`config.mk`:
```
export PLATFORM = ihp-sg13g2
export DESIGN_NAME = sha_host_sequencer
export DESIGN_NICKNAME = d
export VERILOG_FILES = /design/src/rtl/sha_host_sequencer.sv
export SDC_FILE = /design/constraint.sdc
export NUM_CORES = 1
export LEC_CHECK = 0
export BUFFER_PORTS_ARGS = -buffer_cell sg13g2_buf_4
export CAP_MARGIN = 20
export CORE_ASPECT_RATIO = 1.4
export CORE_MARGIN = 20
export CORE_UTILIZATION = 50
export DETAILED_ROUTE_END_ITERATION = 7
export PLACE_DENSITY = 0.84
export SLEW_MARGIN = 40
export SYNTH_ARGS = -nofsm -noshare
export SYNTH_HDL_FRONTEND = slang
export SYNTH_SLANG_ARGS = --single-unit
```
`constraint.sdc`:
```
create_clock -name clk -period 3.1 [get_ports clk]
set_clock_uncertainty 0.15 [all_clocks]
set_input_delay 0.775 -clock clk [delete_from_list [all_inputs] [get_ports clk]]
set_output_delay 0.775 -clock clk [all_outputs]
set_load 0.02 [all_outputs]
```
`src/rtl/sha_host_sequencer.sv`:
```
// Host-side initiator for the SHA-256 core: loads a byte stream into the message SRAM,
// pulses go with the length, waits for finish, then streams the digest words back out.
module sha_host_sequencer #(
    parameter int unsigned MAX_MESSAGE_LENGTH = 55,
    parameter int unsigned OUTPUT_LENGTH      = 8,
    parameter int unsigned TIMEOUT_CYCLES     = 255,
    localparam int unsigned LW = $clog2(MAX_MESSAGE_LENGTH),
    localparam int unsigned OW = $clog2(OUTPUT_LENGTH)
) (
    input  logic          clk,
    input  logic          reset,
    input  logic          in_valid,
    output logic          in_ready,
    input  logic [7:0]    in_data,
    input  logic          in_last,
    output logic [LW-1:0] host__msg__address,
    output logic          host__msg__enable,
    output logic          host__msg__write,
    output logic [7:0]    host__msg__data,
    output logic          xxx__dut__go,
    output logic [LW:0]   xxx__dut__msg_length,
    input  logic          dut__xxx__finish,
    output logic [OW-1:0] host__dom__address,
    output logic          host__dom__enable,
    output logic          host__dom__write,
    input  logic [31:0]   dom__host__data,
    output logic          out_valid,
    input  logic          out_ready,
    output logic [31:0]   out_data,
    output logic          out_last,
    output logic          busy,
    output logic          err_overflow,
    output logic          err_timeout
);
    localparam int unsigned CW = LW + 1;
    localparam int unsigned TW = $clog2(TIMEOUT_CYCLES + 1);

    typedef enum logic [2:0] {
        S_IDLE   = 3'd0,
        S_LOAD   = 3'd1,
        S_GO     = 3'd2,
        S_WAIT   = 3'd3,
        S_RD_REQ = 3'd4,
        S_RD_CAP = 3'd5,
        S_HOLD   = 3'd6
    } state_t;

    state_t        r_state;
    state_t        w_state_nxt;

    logic [CW-1:0] r_count;
    logic [TW-1:0] r_wdog;
    logic [OW-1:0] r_widx;

    logic          r_go;
    logic [CW-1:0] r_msg_length;
    logic          r_out_valid;
    logic [31:0]   r_out_data;
    logic          r_out_last;
    logic          r_err_overflow;
    logic          r_err_timeout;

    logic          w_in_ready;
    logic          w_accept;
    logic [CW-1:0] w_count_inc;
    logic          w_full;
    logic          w_end_msg;
    logic          w_finish;
    logic          w_timeout;
    logic          w_last_word;
    logic          w_handshake;

    assign w_accept    = in_valid && w_in_ready;
    assign w_count_inc = r_count + CW'(1);
    assign w_full      = (w_count_inc == CW'(MAX_MESSAGE_LENGTH));
    // A message ends on its last byte, or when it fills the SRAM without one
    assign w_end_msg   = w_accept && (in_last || w_full);
    assign w_finish    = (r_state == S_WAIT) && dut__xxx__finish;
    assign w_timeout   = (r_state == S_WAIT) && !dut__xxx__finish
                         && (r_wdog == TW'(TIMEOUT_CYCLES - 1));
    assign w_last_word = (r_widx == OW'(OUTPUT_LENGTH - 1));
    assign w_handshake = (r_state == S_HOLD) && out_ready;

    // State register
    always_ff @(posedge clk or negedge reset) begin
        if (!reset) begin
            r_state <= S_IDLE;
        end else begin
            r_state <= w_state_nxt;
        end
    end

    // Next-state logic
    always_comb begin
        w_state_nxt = r_state;
        unique case (r_state)
            S_IDLE, S_LOAD: begin
                if (w_end_msg) begin
                    w_state_nxt = S_GO;
                end else if (w_accept) begin
                    w_state_nxt = S_LOAD;
                end
            end
            S_GO: begin
                w_state_nxt = S_WAIT;
            end
            S_WAIT: begin
                if (w_finish) begin
                    w_state_nxt = S_RD_REQ;
                end else if (w_timeout) begin
                    w_state_nxt = S_IDLE;
                end
            end
            S_RD_REQ: begin
                w_state_nxt = S_RD_CAP;
            end
            S_RD_CAP: begin
                w_state_nxt = S_HOLD;
            end
            S_HOLD: begin
                if (out_ready) begin
                    w_state_nxt = w_last_word ? S_IDLE : S_RD_REQ;
                end
            end
            default: begin
                w_state_nxt = S_IDLE;
            end
        endcase
    end

    // State-decoded combinational outputs
    always_comb begin
        w_in_ready         = 1'b0;
        busy               = 1'b1;
        host__dom__enable  = 1'b0;
        host__dom__address = '0;
        unique case (r_state)
            S_IDLE: begin
                w_in_ready = 1'b1;
                busy       = 1'b0;
            end
            S_LOAD: begin
                w_in_ready = 1'b1;
            end
            S_RD_REQ: begin
                host__dom__enable  = 1'b1;
                host__dom__address = r_widx;
            end
            default: begin
            end
        endcase
    end

    // Counters and registered outputs
    always_ff @(posedge clk or negedge reset) begin
        if (!reset) begin
            r_count        <= '0;
            r_wdog         <= '0;
            r_widx         <= '0;
            r_go           <= 1'b0;
            r_msg_length   <= '0;
            r_out_valid    <= 1'b0;
            r_out_data     <= '0;
            r_out_last     <= 1'b0;
            r_err_overflow <= 1'b0;
            r_err_timeout  <= 1'b0;
        end else begin
            if (w_end_msg) begin
                r_count <= '0;
            end else if (w_accept) begin
                r_count <= w_count_inc;
            end

            // Length stays put after go; the core compares against it while hashing
            r_go <= w_end_msg;
            if (w_end_msg) begin
                r_msg_length <= w_count_inc;
            end

            if (r_state == S_GO) begin
                r_wdog <= '0;
            end else if ((r_state == S_WAIT) && !dut__xxx__finish
                         && (r_wdog != TW'(TIMEOUT_CYCLES))) begin
                r_wdog <= r_wdog + TW'(1);
            end

            if (w_accept && w_full && !in_last) begin
                r_err_overflow <= 1'b1;
            end else if (w_accept && (r_state == S_IDLE)) begin
                r_err_overflow <= 1'b0;
            end

            if (w_timeout) begin
                r_err_timeout <= 1'b1;
            end else if (w_accept && (r_state == S_IDLE)) begin
                r_err_timeout <= 1'b0;
            end

            if (w_finish) begin
                r_widx <= '0;
            end else if (w_handshake && !w_last_word) begin
                r_widx <= r_widx + OW'(1);
            end

            if (r_state == S_RD_CAP) begin
                r_out_valid <= 1'b1;
                r_out_data  <= dom__host__data;
                r_out_last  <= w_last_word;
            end else if (w_handshake) begin
                r_out_valid <= 1'b0;
                r_out_last  <= 1'b0;
            end
        end
    end

    assign in_ready             = w_in_ready;
    assign host__msg__enable    = w_accept;
    assign host__msg__write     = w_accept;
    assign host__msg__address   = r_count[LW-1:0];
    assign host__msg__data      = in_data;
    assign host__dom__write     = 1'b0;
    assign xxx__dut__go         = r_go;
    assign xxx__dut__msg_length = r_msg_length;
    assign out_valid            = r_out_valid;
    assign out_data             = r_out_data;
    assign out_last             = r_out_last;
    assign err_overflow         = r_err_overflow;
    assign err_timeout          = r_err_timeout;

endmodule

```
# After elaboration in Yosys (flattened, before gate mapping)
# Index checks and enable logic that the tools add are counted.
word_totals:
  reg_bits: 65
  input_bits: 46
  out_inout_bits: 67
  word_cells: 74
op_classes:
  n_addsub: 3
  n_eq_ne: 13
  n_mux: 23
  n_reduce_logical: 24
ops:
  columns: ["operator", "n"]
  rows:
  - ["$mux W3", 9]
  - ["$pmux W3 S6", 1]
  - ["$mux W8", 2]
  - ["$mux W7", 2]
  - ["$eq A3 B3 Y1 const B", 4]
  - ["$reduce_bool A2 Y1", 6]
  - ["$logic_and A1 B1 Y1", 11]
  - ["$mux W1", 9]
  - ["$add A8 B1 Y8 const B", 1]
  - ["$eq A8 B8 Y1 const B", 1]
  - ["$ne A8 B8 Y1 const B", 1]
  - ["$add A7 B1 Y7 const B", 1]
  - ["$eq A7 B6 Y1 const B", 1]
  - ["$eq A3 B2 Y1 const B", 2]
  - ["$add A3 B1 Y3 const B", 1]
  - ["$eq A3 B1 Y1 const B", 1]
  - ["$logic_not A1 Y1", 3]
  - ["$logic_not A3 Y1", 1]
  - ["$ne A3 B1 Y1 const B", 1]
  - ["$ne A3 B3 Y1 const B", 1]
  - ["$reduce_and A3 Y1", 1]
  - ["$ne A2 B2 Y1 const B", 1]
  - ["$reduce_or A2 Y1", 1]
  - ["$logic_or A1 B1 Y1", 1]

# Longest topological paths before layout
# Gate-level depths: netlist of run 1.
depth:
  ltp_word: 7
  mapped_depth: 9
  mapped_depth_nobuf: 6

# Worst setup path after synthesis of run 1
# No wires, ideal clock.
synth_timing:
  kind: "input -> output"
  startpoint: "input port in_valid"
  endpoint: "output port host__msg__write"
  arrival_time_ps: 1087
  required_ps: 2175
  path_slack_ps: 1088
  path_stages: 3
  path_buffers: 1
  path_cell_list: "nand2_2 inv_1 buf_1"
synth_via:
  elab_chain_len: 1
synth_rtl:
  columns: ["element", "line", "text"]
  rows:
  - ["from (decl)", "12", "input logic in_valid,"]
  - ["$logic_and A1 B1 Y1", "73", "assign w_accept = in_valid && w_in_ready;"]
  - ["to (decl)", "18", "output logic host__msg__write,"]
# Every way passes these cells.

# Worst setup path after layout of run 1
layout_timing:
  startpoint: "register r_state[2]"
  endpoint: "output port host__dom__address[1]"
layout_via:
  elab_chain_len: 2
layout_rtl:
  columns: ["element", "line", "text"]
  rows:
  - ["from (decl)", "48", "state_t r_state;"]
  - ["from (signal assigned)", "89", "r_state <= w_state_nxt;"]
  - ["$eq A3 B3 Y1", "137", "unique case (r_state)"]
  - ["$mux W3", "137", null]
  - ["to (decl)", "23", "output logic [OW-1:0] host__dom__address,"]
# Every way passes these cells.

==> impl_metrics.json, run 1 <==
{
  "io_buffers": 95,
  "track_usage_pct": 7.082,
  "synth_seq_cells": 65,
  "grt_pass1_vias": 2329,
  "drt-initial-drc-count": 89,
  "crit_top_cell": "and2_1",
  "grt_max_degree": 17,
  "clk_pin_slew_ps": 30,
  "fin_setup_tns_ps": 0,
  "synthFlopType": "dfrbpq_1",
  "yosysUniqueCellTypes": 31,
  "rsz0062_at_grt": "no",
  "die_y_um": 162.7,
  "fill_cells": 458,
  "holdPathStages": 2,
  "cp.required_ps": 2170,
  "yosysTopAreaCellShare_pct": 59.23,
  "tightest_slew_ps": 425.2,
  "yosys_warnings": 1,
  "area_growth_pct": 32.26,
  "syn_nets": 312,
  "die_width_um": 127.6,
  "violations": "max-fanout violations",
  "netlist.top_cell.by_area": "dfrbpq_1",
  "n_tap_cell": 0,
  "clock-sinks": 65,
  "routed_wl_um": 10320,
  "cts_tree": "done",
  "nets": 420,
  "synth_common_cells": "65 x dfrbpq_1, 33 x mux2_1, 25 x o21ai_1, 20 x nand2_1, 17 x buf_1",
  "clock.fmax_mhz": 469.1,
  "synth.most_common_cell": "dfrbpq_1",
  "antenna_left": 0,
  "worstPathMaxFanout": 8,
  "r2r_cells": 6,
  "crit_arrival_ps": 1210,
  "hold_viol": 0,
  "dieArea_um2": 20760,
  "cts_resized": 0,
  "gp_congestion": 0.5046,
  "place_area_um2": 6637,
  "multiInputGateArea_um2": 1842,
  "end_kind": "primary output",
  "crit_slowest_cell": "dfrbpq_1",
  "cts-htree-levels": 4,
  "drive_gt1_share_pct": 30.23,
  "worst-path-buf-inv": 2,
  "root_buffer": "buf_4",
  "syn_avg_cell_area_um2": 20.21,
  "clk_latency_ps": 330,
  "worstPathCellList": "buf_1, nor2b_1, and2_1, and2_1, buf_4",
  "dp_hpwl_um": 8323,
  "grt_pass1_wl_um": 15720,
  "cpLargestDelayFamily": "simple AND/OR/NAND/NOR gates",
  "clock_path_buffers": 2,
  "io_pins": 113,
  "netlist_instances": 266,
  "grt.overflow.total": 0,
  "timing.hold.ws_ps": 137.6,
  "startpoint_type": "flop",
  "critical_path_depth": 5,
  "setup_viol": 0,
  "rows": 31,
  "cts_buffers": 17,
  "core_um2": 10240,
  "ff_latch_area_um2": 3184,
  "cts_setup_buffers": 0,
  "fin_util_pct": 69.46,
  "viasPerCell": 5.643,
  "drv_fanout": 1,
  "dr_total_vias": 2184,
  "max_stage_delay_ps": 180,
  "p_per_area_nw_per_um2": 461.9,
  "p_leak_nw": 257.8,
  "ys_seq_area_share_pct": 59.23,
  "syn_area_um2": 5376,
  "fin_crit_ps": 2132,
  "drc": 0,
  "hold_class": "flop to flop",
  "wire_per_inst_um": 26.66,
  "hold_buffers": 0,
  "yosys-top-cells-area": "dfrbpq_1 59%, mux2_1 11%, o21ai_1 4.2%, nand2_1 2.7%, buf_1 2.3%",
  "dr.pass1.iters": 4,
  "finalCritPeriodShare_pct": 68.77,
  "final_area_um2": 7111,
  "antenna_found_initial": 0,
  "slew_violations": 0,
  "crit_type": "flop to primary output",
  "initial_core_util_pct": 52.52,
  "antennaDiodeCount": 0,
  "status": "finished with violations",
  "ir_worst_vdd_mv": 3.243,
  "max_slew_margin_pct": 83.04,
  "drv_cap": 0
}
[metrics by stage]
step	total power [mW]	worst slack, ps	cells
5_1_grt	3.430	849.8	387
3_5_place_dp	2.660	1030	355
6_report	3.285	968.2	387
4_1_cts	3.315	948.2	387
2_1_floorplan	2.220	1088	266
3_3_place_gp	2.630	1032	355
[layout make-up]
class / instances / area share (%)
Clock buffer: 17 / 5.512
Sequential cell: 65 / 44.78
Tie cell: 1 / 0.1021
Inverter: 12 / 0.9186
Clock inverter: 15 / 1.148
Multi-Input combinational cell: 160 / 25.90
Timing Repair Buffer: 117 / 21.64
[metal layers]
layer   vias up  wire length, µm  GRT usage, %
Metal1     1171                -             -
Metal5        -                0             0
Metal2      987             5916         19.03
Metal4        0               84             0
Metal3       26             4319         10.31
[logic make-up after synthesis]
kind of cell / count (synthesis) / synth area share, %
muxes: 33 / 11.14
buffers and inverters: 40 / 6.379
other: 1 / 0.1350
DFF: 65 / 59.23
AOI/OAI and AO/OA: 40 / 7.121
and+or+nand+nor: 78 / 13.57
xor gates and xnor gates: 9 / 2.430
[path summary, 6_finish.rpt]
check,startpoint,end,slack [ps]
setup reg to reg,r_state[2],out_data[28],1530
hold reg to reg,xxx__dut__msg_length[2],xxx__dut__msg_length[2],140
min in group asynchronous,reset,r_state[2],700
hold / removal,xxx__dut__msg_length[2],xxx__dut__msg_length[2],140
setup / recovery,r_state[2],host__dom__address[1],970
max in group asynchronous,reset,r_count[5],1590
[layout by cell type, fill, tap and decap left out, types with 6 or more instances in the layout]
cell,n
buf_1,22
buf_4,96
nand3b_1,6
nand2_1,20
a21oi_1,10
and2_1,6
o21ai_1,25
inv_1,27
dfrbpq_1,65
buf_8,16
nand3_1,6
mux2_1,33
nor2_1,16
xnor2_1,6
[state kept, by name (all words and copies together) (netlist names), 3 cells and up]
register	cells
out_data	32
r_wdog	8
r_count	7
xxx__dut__msg_length	7
r_state	3
r_widx	3
[worst min-delay path, cell delays in order (launching register included)]
cell	delay, ps
dfrbpq_1	180
nand2_1	40
o21ai_1	40
[power breakdown]
part           switching (mW)  internal [mW]
Sequential              0.121           1.54
Clock                   0.245          0.403
Combinational           0.461          0.511
(Power assumes the default switching activity.)
==> run 2: changes to the inputs <==
Settings changed: ABC_AREA from default to 1.
Clock period 3.1 ns to 2.2 ns, I/O delays scaled along.
==> impl_metrics.json, run 2 <==
{
  "ir_worst_vdd_mv": 6.375,
  "grt.overflow.total": 0,
  "yosysTopAreaCellShare_pct": 61.06,
  "clock_path_buffers": 2,
  "dp_hpwl_um": 8355,
  "fill_cells": 457,
  "p_per_area_nw_per_um2": 641.7,
  "routed-wl-metal3_um": 4295,
  "gp_congestion": 0.5439,
  "routed_wl_um": 10240,
  "wire_per_inst_um": 25.74,
  "worstPathMaxFanout": 6,
  "die_y_um": 160.8,
  "syn_avg_cell_area_um2": 19.17,
  "violations": "max-fanout violations",
  "p_total_mw": 4.517,
  "cts_buffers": 17,
  "root_buffer": "buf_4",
  "crit_type": "flop to primary output",
  "dieArea_um2": 20320,
  "setup_viol": 0,
  "antennaDiodeCount": 0,
  "drt-initial-drc-count": 55,
  "drv_cap": 0,
  "yosys-top-cells-area": "dfrbpq_1 61%, mux2_1 11%, nand2_1 4.2%, o21ai_1 3.8%, nor2_1 2.9%",
  "finalCritPeriodShare_pct": 83.53,
  "ff_latch_area_um2": 3184,
  "worstPathCellList": "nor2b_1, nand2_1, nor2_1, buf_4",
  "dr_total_vias": 2152,
  "hold_viol": 0,
  "syn_nets": 318,
  "nets": 431,
  "tightest_slew_ps": 359.8,
  "end_kind": "primary output",
  "rsz0062_at_grt": "no",
  "viasPerCell": 5.407,
  "max_stage_delay_ps": 240,
  "fin_crit_ps": 1838,
  "n_tap_cell": 0,
  "netlist.top_cell.by_area": "dfrbpq_1",
  "dr.pass1.iters": 4,
  "yosysUniqueCellTypes": 26,
  "layout_commonest_cell": "buf_4",
  "cp.required_ps": 1500,
  "crit_slowest_cell": "dfrbpq_1",
  "hold_buffers": 0,
  "multiInputGateArea_um2": 1702,
  "yosys_warnings": 1,
  "startpoint_type": "flop",
  "fin_setup_tns_ps": 0,
  "status": "finished with violations",
  "grt_pass1_wl_um": 16020,
  "antenna_found_initial": 0,
  "largest_register_ffs": 32,
  "drive_gt1_share_pct": 30.40,
  "drv_fanout": 1,
  "core_um2": 10070,
  "synth_common_cells": "65 x dfrbpq_1, 32 x mux2_1, 30 x nand2_1, 27 x inv_1, 22 x o21ai_1",
  "initial_core_util_pct": 51.79,
  "clk_pin_slew_ps": 30,
  "netlist_instances": 272,
  "antenna_left": 0,
  "hold_class": "flop to flop",
  "track_usage_pct": 7.374,
  "cts_resized": 0,
  "p_leak_nw": 247.1,
  "clock.fmax_mhz": 544.2,
  "wl_metal2_um": 5851,
  "final_cell_mix": "96 x buf_4, 65 x dfrbpq_1, 42 x inv_1",
  "slew_violations": 0,
  "drc": 0,
  "grt_max_degree": 17,
  "area_growth_pct": 35.00,
  "synth_seq_cells": 65,
  "crit_arrival_ps": 1140,
  "grt_pass1_vias": 2296,
  "rows": 31,
  "cts-htree-levels": 4,
  "synth.most_common_cell": "dfrbpq_1",
  "cts_setup_buffers": 0,
  "wl_metal4_um": 96,
  "io_pins": 113,
  "max_slew_margin_pct": 85.65,
  "clock-sinks": 65,
  "syn_area_um2": 5215,
  "io_buffers": 95,
  "synthFlopType": "dfrbpq_1",
  "die_width_um": 126.3,
  "ys_seq_area_share_pct": 61.06,
  "cts_tree": "done",
  "clk_latency_ps": 330
}
-- run 2: per-layer routing --
| layer | track usage (%) | vias to the layer above | part of all wire (%) |
|---|---|---|---|
| Metal5 | 0 | - | 0 |
| Metal4 | 0 | 0 | 0.94 |
| Metal3 | 10.93 | 19 | 42 |
| Metal2 | 19.61 | 960 | 57 |
| Metal1 | - | 1173 | - |
-- run 2: logic make-up after synthesis --
kind of cell | Yosys count | synth area share (%)
flip-flops | 65 | 61.06
other | 1 | 0.1392
buffers and inverters | 48 | 6.159
AND/OR/NAND/NOR | 93 | 15.24
XOR/XNOR | 5 | 1.392
AO/OA/AOI/OAI | 28 | 4.871
multiplexers | 32 | 11.13
-- run 2: power by group --
| part | switching, mW | internal [mW] |
|---|---|---|
| logic | 0.597 | 0.658 |
| registers | 0.178 | 2.18 |
| clock network | 0.341 | 0.567 |
| total | 1.12 | 3.40 |
-- run 2: metrics by stage --
stage | util [%] | instance area [µm²] | cells | hold WS (ps) | setup WS, ps
2_1_floorplan | - | 5215 | 272 | 132.1 | 565.3
3_5_place_dp | 65.22 | 6566 | 366 | 139.6 | 615.7
5_1_grt | 69.92 | 7040 | 398 | 169.3 | 256.3
4_1_cts | 69.92 | 7040 | 398 | 149.0 | 346.2
3_3_place_gp | 65.22 | 6566 | 366 | 130.7 | 634.8
6_report | 69.92 | 7040 | 398 | 145.8 | 362.4
-- run 2: critical path, delay by kind of cell (launching register included) --
family                 cells  cell delay, ps
buffers and inverters      1             130
and+or+nand+nor            3             440
DFF                        1             240
-- run 2: area by class of cell --
type                       instances  share of cell area [%]
tie                                1                  0.1031
clock inverter                    15                   1.160
sequential                        65                   45.23
clock buffer                      17                   5.567
inverter                          27                   2.088
multi-input combinational        158                   24.18
timing repair buffer             115                   21.68
-- run 2: worst paths after layout --
path / cells past startpoint / startpoint / slack (ps) / to
setup / recovery: 4 / r_state[2] / 360 / host__dom__address[1]
max in group asynchronous: 3 / reset / 1070 / out_data[17]
hold reg to reg: 2 / xxx__dut__msg_length[0] / 150 / xxx__dut__msg_length[0]
hold / removal: 2 / xxx__dut__msg_length[0] / 150 / xxx__dut__msg_length[0]
min in group asynchronous: 1 / reset / 270 / xxx__dut__msg_length[6]
setup reg to reg: 9 / r_count[0] / 740 / xxx__dut__msg_length[1]
==> run 3: changes to the inputs <==
Clock period 2.2 ns to 1.8 ns, I/O delays scaled along.
==> impl_metrics.json, run 3 (same netlist as run 2, synthesis figures left out) <==
{
  "status": "finished with violations",
  "slew_violations": 0,
  "largest_register_ffs": 32,
  "final_area_um2": 7063,
  "io_buffers": 95,
  "fill_cells": 454,
  "area_growth_pct": 35.46,
  "worstPathMaxFanout": 6,
  "drt-initial-drc-count": 78,
  "final_cell_mix": "97 x buf_4, 65 x dfrbpq_1, 42 x inv_1",
  "crit_arrival_ps": 1110,
  "max_stage_delay_ps": 260,
  "clock_path_buffers": 2,
  "initial_core_util_pct": 51.79,
  "wl_metal4_um": 237,
  "root_buffer": "buf_4",
  "fin_setup_tns_ps": 0,
  "ff_latch_area_um2": 3184,
  "cts_buffers": 17,
  "p_per_area_nw_per_um2": 781.1,
  "multiInputGateArea_um2": 1709,
  "io_pins": 113,
  "grt_pass1_vias": 2362,
  "drc": 0,
  "clockPowerShare_pct": 20.2,
  "cts_tree": "done",
  "antenna_found_initial": 0,
  "hold_viol": 0,
  "place_area_um2": 6583,
  "grt.overflow.total": 0,
  "core_um2": 10070,
  "rows": 31,
  "clk_pin_slew_ps": 30,
  "rsz0062_at_grt": "no",
  "viasPerCell": 5.504,
  "fin_crit_ps": 1711,
  "cp.required_ps": 1200,
  "antenna_left": 0,
  "setup_viol": 0,
  "routed-wl-metal3_um": 4519,
  "max_slew_margin_pct": 85.12,
  "ir_worst_vdd_mv": 15.32,
  "crit_type": "flop to primary output",
  "routed_wl_um": 10250,
  "worstPathCellList": "nor2b_2, nand2_2, nor2_1, buf_4",
  "clock.fmax_mhz": 584.4,
  "grt_pass1_wl_um": 15880,
  "die_width_um": 126.3,
  "worst-path-buf-inv": 1,
  "switchingPower_mw": 1.354,
  "violations": "max-fanout violations",
  "wl_metal2_um": 5495,
  "sequentialPowerShare_pct": 52.0,
  "clock-sinks": 65,
  "nets": 432,
  "antennaDiodeCount": 0,
  "gp_congestion": 0.5458,
  "n_tap_cell": 0,
  "comb_power_share_pct": 27.8,
  "tightest_slew_ps": 373.2,
  "dr.pass1.iters": 4,
  "layout_commonest_cell": "buf_4",
  "grt_max_degree": 17,
  "drive_gt1_share_pct": 31.33,
  "finalCritPeriodShare_pct": 95.07,
  "cts-htree-levels": 4,
  "track_usage_pct": 7.304,
  "clk_latency_ps": 340,
  "cpLargestDelayFamily": "simple AND/OR/NAND/NOR gates",
  "swShare_pct": 24.54,
  "dieArea_um2": 20320,
  "p_leak_nw": 247.2,
  "hold_buffers": 0,
  "wire_per_inst_um": 25.69,
  "end_kind": "primary output",
  "p_int_mw": 4.163,
  "drv_cap": 0,
  "dr_total_vias": 2196,
  "die_y_um": 160.8,
  "crit_slowest_cell": "dfrbpq_1",
  "startpoint_type": "flop",
  "dp_hpwl_um": 8296,
  "r2r_setup_slack_ps": 370,
  "cts_setup_buffers": 0,
  "drv_fanout": 1,
  "hold_class": "flop to flop"
}
run 3: changes by cell type in the layout (fill, tap and decap cells not counted):
cell,previous run,this run
buf_2,1,2
nor2b_2,1,2
nand2_1,30,29
buf_1,19,18
buf_4,96,97
nand2_2,5,6
nor2b_1,4,3
run 3: worst register-to-register path, stage delays in order, from the launching register on:
cell,delay (ps)
dfrbpq_1,240
nand2_2,90
nor2b_2,90
nand3_1,180
nand3_1,140
nand2_2,70
nand2_2,70
buf_1,160
nand2_1,80
o21ai_1,40
run 3: through the flow:
stage	setup WS [ps]	cells	hold WS (ps)	total power [mW]	util, %
after floorplan	365.3	272	132.1	3.642	-
after global placement	372.6	367	135.1	4.398	65.38
after detailed placement	313.6	367	140.1	4.443	65.38
after CTS	40.30	399	144.9	5.573	70.12
after global routing	2.931	399	130.1	5.769	70.16
final	88.79	399	149.0	5.517	70.16
run 3: final timing paths:
| check | start | to | depth (start not counted) |
|---|---|---|---|
| min | xxx__dut__msg_length[1] | xxx__dut__msg_length[1] | 2 |
| max reg2reg | r_count[1] | xxx__dut__msg_length[1] | 9 |
| min in group asynchronous | reset | r_wdog[4] | 1 |
| max | r_state[2] | host__dom__address[1] | 4 |
| min reg2reg | xxx__dut__msg_length[1] | xxx__dut__msg_length[1] | 2 |
| max in group asynchronous | reset | out_data[21] | 3 |
run 3: timing repair:
| action | 4_1_cts | 5_1_grt |
|---|---|---|
| gates cloned | 0 | 0 |
| resized for setup | 1 | 1 |
| setup endpoints to repair | 1 | 3 |
run 3: metal layers:
metal	part of all wire (%)	global-route usage, %	vias to the layer above
Metal1	-	-	1171
Metal2	54	19.38	986
Metal3	44	10.86	39
Metal4	2.3	0	0
Metal5	0	0	-
run 3: cell type report:
| class | count | area share (%) |
|---|---|---|
| Timing Repair Buffer | 116 | 21.83 |
| Sequential cell | 65 | 45.08 |
| Multi-Input combinational cell | 158 | 24.20 |
| Clock inverter | 15 | 1.156 |
| Clock buffer | 17 | 5.548 |
| Inverter | 27 | 2.081 |
| Tie cell | 1 | 0.1027 |
run 3: power groups by stage:
stage	logic, mW	clock network [mW]	registers (mW)
3_3_place_gp	1.52	0	2.87
2_1_floorplan	0.570	0	3.07
3_5_place_dp	1.55	0	2.89
6_report	1.53	1.11	2.87
5_1_grt	1.65	1.20	2.92
4_1_cts	1.56	1.13	2.88
